### config.mk
export PLATFORM = ihp-sg13g2
export DESIGN_NAME = whack_game_core
export DESIGN_NICKNAME = d
export VERILOG_FILES = /design/src/rtl/whack_game_core.sv
export SDC_FILE = /design/constraint.sdc
export NUM_CORES = 1
export LEC_CHECK = 0
export CORE_ASPECT_RATIO = 0.9
export CORE_MARGIN = 20
export CORE_UTILIZATION = 40
export CTS_CLUSTER_DIAMETER = 80
export DETAILED_ROUTE_END_ITERATION = 6
export DONT_BUFFER_PORTS = 1
export GPL_TIMING_DRIVEN = 0
export MAX_ROUTING_LAYER = Metal4
export PLACE_DENSITY = 0.61
export SLEW_MARGIN = 20
export SYNTH_ARGS = -nofsm -noshare
export SYNTH_HDL_FRONTEND = slang
export SYNTH_SLANG_ARGS = --single-unit
### constraint.sdc
create_clock -name clk -period 2.15 [get_ports clk]
set_clock_uncertainty 0.15 [all_clocks]
set_input_delay 0.215 -clock clk [delete_from_list [all_inputs] [get_ports clk]]
set_output_delay 0.215 -clock clk [all_outputs]
set_load 0.1 [all_outputs]
### src/rtl/whack_game_core.sv
// -----------------------------------------------------------------------------
// whack_game_core
//
// Game controller for a touch-screen whack-a-mole. It tracks the game state
// (IDLE/PLAY/PAUSE/OVER), maps a new touch onto a hole of the grid, and sends
// kill pulses back to the mole spawner for every slot whose mole sits in the
// touched hole. It also keeps score, combo, level, elapsed seconds and the
// high score.
//
// Ports
//   clk, rst       rising-edge clock, synchronous active-high reset
//   start, pause   one-cycle pulses: begin/restart game, toggle PLAY/PAUSE
//   tp_valid       touch pressed (level); a new press is its rising edge
//   tp_x, tp_y     touch coordinates in pixels
//   moles          hole index per spawner slot, all-ones = empty slot
//   survival       one-cycle pulse: a mole escaped
//   kill_list      one-cycle per-slot kill pulses to the spawner
//   mole_run       spawner enable, high only while playing
//   life_span      mole lifetime in cycles for the current level
//   score, high_score, kill, runaway, combo, level, timer  game counters
//   state          IDLE=0, PLAY=1, PAUSE=2, OVER=3
//   game_over      high while in OVER
// -----------------------------------------------------------------------------
module whack_game_core #(
  parameter int N_SLOTS         = 5,
  parameter int IDX_W           = 4,
  parameter int GRID_COLS       = 3,
  parameter int GRID_ROWS       = 3,
  parameter int GRID_X0         = 100,
  parameter int GRID_Y0         = 50,
  parameter int CELL_W          = 200,
  parameter int CELL_H          = 150,
  parameter int KILLS_PER_LEVEL = 9,
  parameter int MAX_LEVEL       = 4,
  parameter int MAX_RUNAWAY     = 10,
  parameter int COMBO_CAP       = 5,
  parameter int CLK_HZ          = 50_000_000,
  parameter int LIFE_BASE       = 50_000_000,
  parameter int LIFE_STEP       = 10_000_000,
  parameter int LIFE_MIN        = 10_000_000
) (
  input  logic                     clk,
  input  logic                     rst,
  input  logic                     start,
  input  logic                     pause,
  input  logic                     tp_valid,
  input  logic [15:0]              tp_x,
  input  logic [15:0]              tp_y,
  input  logic [N_SLOTS*IDX_W-1:0] moles,
  input  logic                     survival,
  output logic [N_SLOTS-1:0]       kill_list,
  output logic                     mole_run,
  output logic [31:0]              life_span,
  output logic [15:0]              score,
  output logic [15:0]              high_score,
  output logic [7:0]               kill,
  output logic [7:0]               runaway,
  output logic [7:0]               combo,
  output logic [3:0]               level,
  output logic [9:0]               timer,
  output logic [1:0]               state,
  output logic                     game_over
);

  localparam int                 N_HOLES    = GRID_COLS * GRID_ROWS;
  localparam logic [IDX_W-1:0]   HOLES_W    = IDX_W'(N_HOLES);
  localparam logic [8:0]         TOTAL_W    = 9'(MAX_LEVEL * KILLS_PER_LEVEL);
  localparam logic [7:0]         RUN_LIM    = 8'(MAX_RUNAWAY);
  localparam logic [7:0]         CAP_W      = 8'(COMBO_CAP);
  localparam logic [3:0]         MAX_LVL    = 4'(MAX_LEVEL);
  localparam logic [31:0]        PRESC_LAST = 32'(CLK_HZ - 1);

  typedef enum logic [1:0] {
    S_IDLE  = 2'd0,
    S_PLAY  = 2'd1,
    S_PAUSE = 2'd2,
    S_OVER  = 2'd3
  } state_t;

  state_t               state_q, state_d;
  logic                 tp_prev;
  logic [N_SLOTS-1:0]   kill_q;
  logic [31:0]          presc;

  logic [31:0]          tx, ty;
  int                   hit_c, hit_r;
  logic                 col_ok, row_ok, hit_ok;
  logic [IDX_W-1:0]     hit_hole;
  logic [N_SLOTS-1:0]   match;
  logic [8:0]           resolved;
  logic                 over_cond, start_game, playing;
  logic [15:0]          lvl_thresh, bonus;
  logic [7:0]           combo_capped;
  logic [16:0]          score_sum;
  logic [31:0]          life_dec;

  // ---------------------------------------------------------------------------
  // Touch -> hole mapping. Border pixels belong to no cell.
  // ---------------------------------------------------------------------------
  assign tx = 32'(tp_x);
  assign ty = 32'(tp_y);

  // NOTE: every variable written here gets a default first, so no path leaves
  // it unassigned and no latch is inferred.
  always_comb begin
    hit_c  = 0;
    hit_r  = 0;
    col_ok = 1'b0;
    row_ok = 1'b0;
    for (int c = 0; c < GRID_COLS; c++) begin
      if (tx > 32'(GRID_X0 + c * CELL_W) && tx < 32'(GRID_X0 + (c + 1) * CELL_W)) begin
        col_ok = 1'b1;
        hit_c  = c;
      end
    end
    for (int r = 0; r < GRID_ROWS; r++) begin
      if (ty > 32'(GRID_Y0 + r * CELL_H) && ty < 32'(GRID_Y0 + (r + 1) * CELL_H)) begin
        row_ok = 1'b1;
        hit_r  = r;
      end
    end
    hit_ok   = col_ok && row_ok;
    hit_hole = IDX_W'(hit_r * GRID_COLS + hit_c);
  end

  // Empty slots (all-ones) and out-of-range indices never match.
  always_comb begin
    match = '0;
    for (int i = 0; i < N_SLOTS; i++) begin
      match[i] = hit_ok && (moles[i*IDX_W +: IDX_W] == hit_hole)
                        && (moles[i*IDX_W +: IDX_W] < HOLES_W);
    end
  end

  // ---------------------------------------------------------------------------
  // Game-level conditions
  // ---------------------------------------------------------------------------
  assign resolved   = {1'b0, kill} + {1'b0, runaway};
  assign over_cond  = (runaway >= RUN_LIM) || (resolved >= TOTAL_W);
  assign start_game = start && (state_q == S_IDLE || state_q == S_OVER);
  // The game-ending cycle updates nothing but the high score, so the score
  // copied into high_score is the final one.
  assign playing    = (state_q == S_PLAY) && !over_cond;

  assign lvl_thresh   = 16'(level) * 16'(KILLS_PER_LEVEL);
  assign combo_capped = (combo < CAP_W) ? combo : CAP_W;
  assign bonus        = 16'(level) + 16'(combo_capped);
  assign score_sum    = {1'b0, score} + {1'b0, bonus};

  // Lifetime shrinks by LIFE_STEP per level down to LIFE_MIN; written to avoid
  // unsigned underflow when the step would pass below the floor.
  always_comb begin
    life_dec = 32'(level - 4'd1) * 32'(LIFE_STEP);
    if (life_dec + 32'(LIFE_MIN) >= 32'(LIFE_BASE)) life_span = 32'(LIFE_MIN);
    else                                            life_span = 32'(LIFE_BASE) - life_dec;
  end

  // ---------------------------------------------------------------------------
  // FSM
  // ---------------------------------------------------------------------------
  // NOTE: clocked state uses non-blocking assignments so every register sees
  // the pre-edge values of the others, whatever the statement order.
  always_ff @(posedge clk) begin
    if (rst) state_q <= S_IDLE;
    else     state_q <= state_d;
  end

  always_comb begin
    state_d = state_q;
    unique case (state_q)
      S_IDLE, S_OVER: if (start) state_d = S_PLAY;
      S_PLAY: begin
        if (over_cond)  state_d = S_OVER;
        else if (pause) state_d = S_PAUSE;
      end
      S_PAUSE:        if (pause) state_d = S_PLAY;
      default:        state_d = S_IDLE;
    endcase
  end

  assign state     = state_q;
  assign game_over = (state_q == S_OVER);
  assign mole_run  = (state_q == S_PLAY);
  assign kill_list = kill_q & {N_SLOTS{mole_run}};

  // ---------------------------------------------------------------------------
  // Counters and touch pipeline
  // ---------------------------------------------------------------------------
  always_ff @(posedge clk) begin
    if (rst) begin
      tp_prev    <= 1'b0;
      kill_q     <= '0;
      presc      <= '0;
      score      <= '0;
      high_score <= '0;
      kill       <= '0;
      runaway    <= '0;
      combo      <= '0;
      level      <= 4'd1;
      timer      <= '0;
    end else begin
      tp_prev <= tp_valid;
      kill_q  <= (playing && tp_valid && !tp_prev) ? match : '0;

      if (start_game) begin
        presc   <= '0;
        score   <= '0;
        kill    <= '0;
        runaway <= '0;
        combo   <= '0;
        level   <= 4'd1;
        timer   <= '0;
      end else if (state_q == S_PLAY && over_cond) begin
        if (score > high_score) high_score <= score;
      end else if (playing) begin
        // One kill per cycle no matter how many slots were hit.
        if (|kill_list) begin
          kill  <= (kill == '1) ? kill : kill + 8'd1;
          score <= score_sum[16] ? '1 : score_sum[15:0];
        end
        if (survival) begin
          runaway <= (runaway == '1) ? runaway : runaway + 8'd1;
          combo   <= '0;
        end else if (|kill_list) begin
          combo   <= (combo == '1) ? combo : combo + 8'd1;
        end
        if (16'(resolved) >= lvl_thresh && level < MAX_LVL) level <= level + 4'd1;
        if (presc == PRESC_LAST) begin
          presc <= '0;
          timer <= (timer == '1) ? timer : timer + 10'd1;
        end else begin
          presc <= presc + 32'd1;
        end
      end
    end
  end

endmodule
# ---- Word level (Yosys, flattened, before mapping)
# Index checks and enable logic that the tools add are counted.
dict set report word_totals {
  register_bits 110
  output_inout_bits 111
  word_cells 139
}
dict set report classes {
  addsub 13
  n_mul 3
  magnitude_cmp 24
  n_eq_ne 17
  muxes 22
  n_bitwise 7
  n_reduce_logical 42
}
# op count
set op_table {}
lappend op_table {{$mux W32} 3}
lappend op_table {{$lt A16 B9 Y1 const B} 4}
lappend op_table {{$gt A16 B9 Y1 const B} 3}
lappend op_table {{$add A32 B1 Y32 const B} 1}
lappend op_table {{$add A32 B24 Y32 const B} 1}
lappend op_table {{$eq A32 B26 Y1 const B} 1}
lappend op_table {{$ge A32 B26 Y1 const B} 1}
lappend op_table {{$mul A32 B17 Y25 const B} 1}
lappend op_table {{$mul A32 B3 Y4 const B} 1}
lappend op_table {{$mux W8} 4}
lappend op_table {{$sub A26 B32 Y32 const A} 1}
lappend op_table {{$add A8 B1 Y8 const B} 3}
lappend op_table {{$eq A8 B8 Y1 const B} 3}
lappend op_table {{$logic_and A1 B1 Y1} 23}
lappend op_table {{$eq A4 B4 Y1} 5}
lappend op_table {{$lt A4 B4 Y1 const B} 5}
lappend op_table {{$add A16 B9 Y17} 1}
lappend op_table {{$gt A16 B16 Y1} 1}
lappend op_table {{$gt A16 B6 Y1 const B} 1}
lappend op_table {{$gt A16 B7 Y1 const B} 1}
lappend op_table {{$gt A16 B8 Y1 const B} 1}
lappend op_table {{$lt A16 B10 Y1 const B} 1}
lappend op_table {{$lt A16 B8 Y1 const B} 1}
lappend op_table {{$mux W16} 1}
lappend op_table {{32 further kinds} 60}

# ---- Logic depth before layout (Yosys ltp)
# Gate-level depths: netlist of run 1.
dict set report depth {
  ltp_word 9
  depth_mapped 15
  mapped_depth_nobuf 10
}

# ---- Worst setup path before layout of run 1
# Ideal clock, no wire load.
dict set report synth_timing {
  kind {reg-to-output}
  start {register level[0]}
  end {output life_span[9]}
  arrival_ns 2.688
  required_ns 1.785
  setup_slack_ns -0.903
  stages_incl_launch_ff 6
  path_buffers 2
  path_cell_list {dfrbpq_1 buf_2 buf_1 xnor2_1 nor3_1 inv_1}
}
dict set report synth_between {
  elab_chain_cells 5
  word_cells_on_any_way 6
  classes_between {add/sub: 3; mul: 1; order compare: 1; mux: 1}
}
# item line
set synth_lines {}
lappend synth_lines {{from (decl)} 59} ;# output logic [3:0] level,
lappend synth_lines {{from (signal assigned)} 227} ;# if (16'(resolved) >= lvl_thresh && level < MAX_LVL) level <= level + 4'd1;
lappend synth_lines {{$sub A4 B1 Y5 *} 153} ;# life_dec = 32'(level - 4'd1) * 32'(LIFE_STEP);
lappend synth_lines {{$mul A32 B17 Y25 *} 153}
lappend synth_lines {{$add A32 B24 Y32} 154} ;# if (life_dec + 32'(LIFE_MIN) >= 32'(LIFE_BASE)) life_span = 32'(LIFE_MIN);
lappend synth_lines {{$ge A32 B26 Y1} 154}
lappend synth_lines {{$mux W32 *} 154}
lappend synth_lines {{to (decl)} 53} ;# output logic [31:0] life_span,
# Every way passes the cells marked *; elsewhere a longest branch is shown, timed or not.

# ---- Worst setup path in the final report of run 1
dict set report layout_timing {
  start {register runaway[1]}
  end {register level[0]}
}
dict set report layout_between {
  elab_chain_cells 6
  word_cells_on_any_way 11
  classes_between {add/sub: 1; order compare: 3; bitwise: 1; reduce/logical: 6}
}
# item line
set layout_lines {}
lappend layout_lines {{from (decl)} 57} ;# output logic [7:0] runaway,
lappend layout_lines {{from (signal assigned)} 222} ;# runaway <= (runaway == '1) ? runaway : runaway + 8'd1;
lappend layout_lines {{$add A8 B8 Y9} 138} ;# assign resolved = {1'b0, kill} + {1'b0, runaway};
lappend layout_lines {{$ge A9 B6 Y1} 139} ;# assign over_cond = (runaway >= RUN_LIM) || (resolved >= TOTAL_W);
lappend layout_lines {{$logic_or A1 B1 Y1} 139}
lappend layout_lines {{$logic_not A1 Y1 or $logic_and A1 B1 Y1 (tied branches)} {143, 213}}
lappend layout_lines {{$logic_and A1 B1 Y1 or $not A1 Y1 (tied branches)} n/a}
lappend layout_lines {{$reduce_and A3 Y1 (no line) *} n/a}
# Marked as above.
# A chain may end at the register's enable or synchronous reset.

==> results_dict.tcl, run 1 <==
set metrics [dict create \
    status "complete, but fails checks" \
    failed_checks "max-fanout violations, negative setup slack" \
    peakVddDrop_v 0.00744 \
    drt_iter0_markers 483 \
    power.total_mw 4.89 \
    cts_tree "built" \
    rsz0062_at_grt "true" \
    grt_max_degree 17 \
    num_rows 47 \
    io_pins 169 \
    insertion_delay_ps 310 \
    synth_area_mm2 0.0145 \
    synth_commonest_cells "dfrbpq_1, nor2_1, o21ai_1" \
    yosysTopAreaCellShare_pct 37.2 \
    port_buffers 0 \
    cp-start-kind "flip-flop" \
    worst_pin_slew_ps 763 \
    dieArea_mm2 0.0531 \
    vias 7946 \
    initial_utilization_pct 40.8 \
    metal4_length_mm 1.55 \
    fin_nets 1394 \
    slowest_stage "dfrbpq_2" \
    drive_above_1_share_pct 19.7 \
    drcViolationCount 0 \
    vias_per_cell 5.89 \
    dieHeight_um 221 \
    grt.metal2_usage_pct 22.7 \
    grt_util_metal3_pct 14.0 \
    gp_congestion 0.754 \
    dp_hpwl_mm 27.2 \
    path_clk_slew_ps 30 \
    cellPowerDensity_mw_per_mm2 249 \
    crit_required_ps 2180 \
    taps 0 \
    critPathArrivalTime_ps 2630 \
    ys_warn_count 1 \
    cts-root-buf "buf_8" \
    drv_fanout 1 \
    drt-pass1-iter-count 5 \
    yosysSeqAreaShare_pct 37.2 \
    slew_headroom_pct 69.6 \
    hold_path.class "in2reg" \
    hold_viol 0 \
    ys_ff_latch 110 \
    crit_family "compound AO/OA/AOI/OAI gates" \
    grt.busiest_layer "Metal2" \
    synth_cell_types 38 \
    ant_nets 0 \
    routed-wl-metal3_mm 15.7 \
    crit_path_end_kind "flip-flop" \
    drv_slew 0 \
    wire_per_inst_um 27.5 \
    die_x_um 241 \
    path_cells "buf_8 > buf_16 > a22oi_1 > buf_4 > o21ai_1 > buf_1 > a221oi_1 > buf_2 > buf_2 > buf_8 > xor2_1 > a21o_1 > or4_1 > a221oi_1 > a21oi_1 > mux2_1" \
    grt_pass1_wl_mm 55.2 \
    maxCapViolCount 0 \
    antenna_found_initial 0 \
    yosysMostFrequentCell "dfrbpq_1" \
    crit_fanout 8 \
    grt_usage_pct 12.5 \
    grt_overflow 0 \
    period_share_pct 121 \
    htree_levels 4 \
    p_leak_nw 1140 \
    drt-metal2-wl_mm 19.8 \
    grt_util_metal4_pct 0.414 \
    ys.flop_type "dfrbpq_1" \
    grt_pass1_vias 7764 \
    wl_mm 37.1 \
    numCtsBuffers 17 \
    syn2layout_area_growth_pct 35.6 \
    netlist_top_cells_area "dfrbpq_1, nor2_1, xnor2_1, o21ai_1, a21oi_1" \
    fmax_mhz 385 \
    setup_violations 105 \
    critical_path_class "reg2reg" \
    diodes 0 \
    r2r_slack_ps -450 \
    fillCellCount 1940 \
    synth_area_leader_cell "dfrbpq_1" \
    crit_buf_inv 7 \
    core_area_mm2 0.0356 \
    avgSynthCellArea_um2 14.2 \
    fin_util_pct 55.3 \
    cts.sinks 110 \
    clk_path_buf_depth 2 \
    period_needed_ps 2600 \
    max_stage_delay_ps 350 \
    syn_inst 1018 \
    worst_slack_ps -445 \
]
[placed cells by master, fill, tap and decap left out, types with 35 or more instances in the layout]
master    Yosys  layout
buf_8         9      46
and2_1       43      35
nand2_1      54      44
nand3_1      45      45
tiehi         1     110
dfrbpq_1    110      81
o21ai_1      66      66
buf_2        17      39
buf_1        60     145
nor2_1      107      83
nand4_1      36      36
inv_1        61      57
a21oi_1      56      44
buf_16        0      39
xnor2_1      50      50
[worst reg2reg max path, stage by stage, from the launching register on]
cell and delay (ps):
dfrbpq_2 350, buf_8 150, buf_16 70, a22oi_1 60, buf_4 100, o21ai_1 160, buf_1 120, a221oi_1 70
buf_2 100, buf_2 80, buf_8 70, xor2_1 110, a21o_1 140, or4_1 180, a221oi_1 250, a21oi_1 160
mux2_1 160
[path summary, 6_finish.rpt]
check        cells after the start         to        from
max                             16   level[0]  runaway[1]
min                              4  kill_q[1]    moles[7]
max reg2reg                     16   level[0]  runaway[1]
min reg2reg                      2  presc[31]   presc[30]
[where the power goes]
part | switching (mW) | total [mW] | internal (mW)
combinational | 0.183 | 0.274 | 0.0907
sequential | 0.0186 | 2.80 | 2.78
clock | 0.633 | 1.82 | 1.19
total | 0.834 | 4.89 | 4.05
[stage by stage]
step	setup WS, ps	setup TNS, ps	instance area (µm²)	hold slack [ps]	std cells
6_report	-445	-26250	19600	14.0	1349
5_1_grt	-532	-39040	19600	11.5	1349
4_1_cts	-344	-24260	18900	2.34	1315
3_5_place_dp	-830	-54250	15700	139	1178
3_3_place_gp	-433	-25960	15400	138	1140
2_1_floorplan	-94.4	-239	15400	126	1140
[routing by layer]
layer	up-vias	share of wire [%]
Metal1	4100	-
Metal2	3597	53
Metal3	249	42
Metal4	0	4.2
Metal5	-	0
[kinds of logic (layout without fill, tap and decap cells)]
group	after synthesis	after routing	share of synthesized area (%)
xor+xnor	80	80	8.01
flops	110	110	37.2
simple gates	472	472	30.6
mux	21	21	2.63
other cells	2	124	0.100
buf+inv	159	368	9.00
compound gates	174	174	12.5
[layout make-up]
cell class / instances / area (µm²) / area share (%)
clock inverter: 2 / 10.9 / 0.0554
timing repair buffer: 181 / 2590 / 13.2
sequential: 110 / 5440 / 27.7
buffer: 93 / 1370 / 6.97
inverter: 62 / 390 / 1.99
tie: 124 / 900 / 4.58
clock buffer: 30 / 844 / 4.29
multi-input combinational: 747 / 8100 / 41.2
[flip-flops by register name (all words and copies together) (netlist names)]
register / count
combo: 8
level: 4
kill: 8
tp_prev: 1
state: 2
runaway: 8
timer: 10
presc: 32
kill_q: 5
score: 16
high_score: 16
[timing repair]
action | 4_1_cts | 5_1_grt
setup buffers | 88 | 47
pin swaps | 86 | 66
hold buffers | 20 | 1
gates resized for setup | 205 | 69
endpoints found under the setup margin | 125 | 116
gates cloned | 0 | 0
endpoints found under the hold margin | 11 | 2
(Power assumes the default switching activity.)
==> run 2, diff against run 1 <==
--- a/config.mk
+++ b/config.mk
@@ -12,6 +12,7 @@
 export DETAILED_ROUTE_END_ITERATION = 6
 export DONT_BUFFER_PORTS = 1
 export GPL_TIMING_DRIVEN = 0
+export HOLD_SLACK_MARGIN = 0.05
 export MAX_ROUTING_LAYER = Metal4
 export PLACE_DENSITY = 0.61
 export SLEW_MARGIN = 20
==> constraint.sdc (replaced) <==
create_clock -name clk -period 2.15 [get_ports clk]
set_clock_uncertainty 0.15 [all_clocks]
set_input_delay 0.215 -clock clk [delete_from_list [all_inputs] [get_ports clk]]
set_output_delay 0.215 -clock clk [all_outputs]
set_load 0.02 [all_outputs]
==> run 2 against run 1 <==
Compared with the run above: the flow still finishes with violations (max-fanout violations, negative setup slack); power down 3.3%; count of clock-buffer cells in the layout down 13; global-route usage down 0.35 points; clock power down 6%; register-to-register slack better by 290 ps; wire length down 4.0%; combinational power down 16%; die area unchanged; critical path type unchanged; largest cell class unchanged.
==> results_dict.tcl, run 2 (synthesized netlist as in run 1, its figures left out) <==
set metrics [dict create \
    die_x_um 241 \
    place_area_mm2 0.0157 \
    grt_overflow 0 \
    gp_congestion 0.806 \
    period_needed_ps 2300 \
    cellPowerDensity_mw_per_mm2 254 \
    min_path_cells 5 \
    max_stage_delay_ps 240 \
    holdPathEnd "kill_q[0]" \
    grt_pass1_wl_mm 53.5 \
    taps 0 \
    failed_checks "max-fanout violations, negative setup slack" \
    worstRegToRegCells 16 \
    port_buffers 0 \
    ant_nets 0 \
    regMostFlops "presc" \
    setup_violations 92 \
    layout_commonest_cell "buf_1" \
    antenna_found_initial 0 \
    diodes 0 \
    drv_slew 0 \
    drt-pass1-iter-count 5 \
    drcViolationCount 0 \
    wire_per_inst_um 27.4 \
    hold_path.class "in2reg" \
    final_area_mm2 0.0186 \
    grt_pass1_vias 7659 \
    num_rows 47 \
    hold_viol 0 \
    clk_path_buf_depth 2 \
    path_cells "buf_8 > buf_16 > a22oi_1 > buf_4 > o21ai_1 > nand3_1 > a221oi_1 > or4_1 > a21oi_2 > buf_8 > or4_1 > buf_8 > buf_16 > buf_16 > or2_1 > a21oi_1" \
    core_area_mm2 0.0356 \
    crit_fanout 8 \
    critical_path_class "reg2reg" \
    dp.cells 1178 \
    crit_required_ps 2170 \
    reg.largest.list "presc: 32 flops, high_score: 16 flops, score: 16 flops" \
    crit_path_end_kind "flip-flop" \
    fmax_mhz 434 \
    vias 7803 \
    grt_usage_pct 12.1 \
    period_share_pct 107 \
    insertion_delay_ps 310 \
    slowest_stage "dfrbpq_2" \
    initial_utilization_pct 40.8 \
    io_pins 169 \
    crit_buf_inv 7 \
    rr_endpoint "high_score[13]" \
    dieHeight_um 221 \
    path_clk_slew_ps 30 \
    rsz0062_at_grt "true" \
    wl_mm 35.6 \
    p_leak_nw 1180 \
    fin_cells 1296 \
    maxCapViolCount 0 \
    cts.sinks 110 \
    syn2layout_area_growth_pct 28.5 \
    numCtsBuffers 17 \
    htree_levels 4 \
    hp-start "rst" \
    worst_slack_ps -155 \
    slew_headroom_pct 83.5 \
    crit_family "buffers and inverters" \
    dp_hpwl_mm 27.4 \
    cts_tree "built" \
    worst_pin_slew_ps 415 \
    grt_max_degree 17 \
    vias_per_cell 6.02 \
    peakVddDrop_v 0.00878 \
    final_cell_mix "buf_1, tiehi, dfrbpq_1" \
    cts-root-buf "buf_8" \
    largest_reg_flops 32 \
    critPathArrivalTime_ps 2330 \
    drt_iter0_markers 402 \
    dieArea_mm2 0.0531 \
    drv_fanout 1 \
    r2r_slack_ps -150 \
    status "complete, but fails checks" \
    cp-start-kind "flip-flop" \
    rr_startpoint "runaway[1]" \
    fin_nets 1354 \
    drive_above_1_share_pct 16.3 \
]
-- run 2: worst max path at each step --
stage / from / to / slack [ps] / cells after the start
2_1_floorplan: kill[0] / high_score[14] / 100 / 14
4_1_cts: kill[1] / high_score[2] / -170 / 16
3_3_place_gp: kill[1] / presc[29] / -350 / 13
3_5_place_dp: kill[1] / presc[8] / -730 / 17
5_1_grt: runaway[1] / high_score[2] / -290 / 16
6_report: runaway[1] / high_score[13] / -150 / 16
-- run 2: report_power, final --
group / switching (mW) / total, mW / internal (mW)
registers: 0.00738 / 2.78 / 2.78
logic: 0.138 / 0.231 / 0.0929
clock network: 0.594 / 1.71 / 1.12
-- run 2: worst reg2reg max path: stages, from the launching register on --
cell and delay [ps]:
dfrbpq_2 240, buf_8 100, buf_16 70, a22oi_1 50, buf_4 100, o21ai_1 150
nand3_1 120, a221oi_1 190, or4_1 170, a21oi_2 100, buf_8 100, or4_1 210
buf_8 110, buf_16 80, buf_16 70, or2_1 100, a21oi_1 70
-- run 2: final cells by class --
| class | instances | area (µm²) |
|---|---|---|
| plain buffers | 95 | 1120 |
| clock buffers | 17 | 749 |
| clock inverters | 2 | 10.9 |
| fillers | 2029 | 16900 |
| inverters | 62 | 347 |
| multi-input cells | 747 | 8080 |
| flip-flops and latches | 110 | 5420 |
| tie cells | 124 | 900 |
| repair buffers | 139 | 2000 |
-- run 2: metal layers --
| layer | wire, µm | vias up | GRT usage (%) | part of all wire, % |
|---|---|---|---|---|
| Metal1 | - | 4009 | - | - |
| Metal2 | 18600 | 3567 | 21.8 | 52 |
| Metal5 | 0 | - | - | 0 |
| Metal3 | 15900 | 227 | 14.1 | 45 |
| Metal4 | 1100 | 0 | 0 | 3.1 |
-- run 2: metrics by stage --
stage / total power, mW / setup slack, ps / TNS (ps) / hold WS, ps / utilization [%]
after global routing: 4.85 / -287 / -20830 / 96.8 / 52.4
after detailed placement: 2.98 / -735 / -42250 / 145 / 44.0
after global placement: 2.96 / -352 / -13820 / 150 / 43.2
after CTS: 4.75 / -171 / -6260 / 89.2 / 51.2
final: 4.73 / -155 / -8050 / 99.0 / 52.4
after floorplan: 2.93 / 104 / 0 / 126 / -
-- run 2: timing repair --
item / in CTS / in global routing
setup buffers: 84 / 24
setup endpoints to repair: 107 / 106
gates resized for setup: 133 / 58
hold buffers: 25 / 0
hold endpoints to repair: 17 / 0
pin swaps: 86 / 63
cloned: 0 / 0
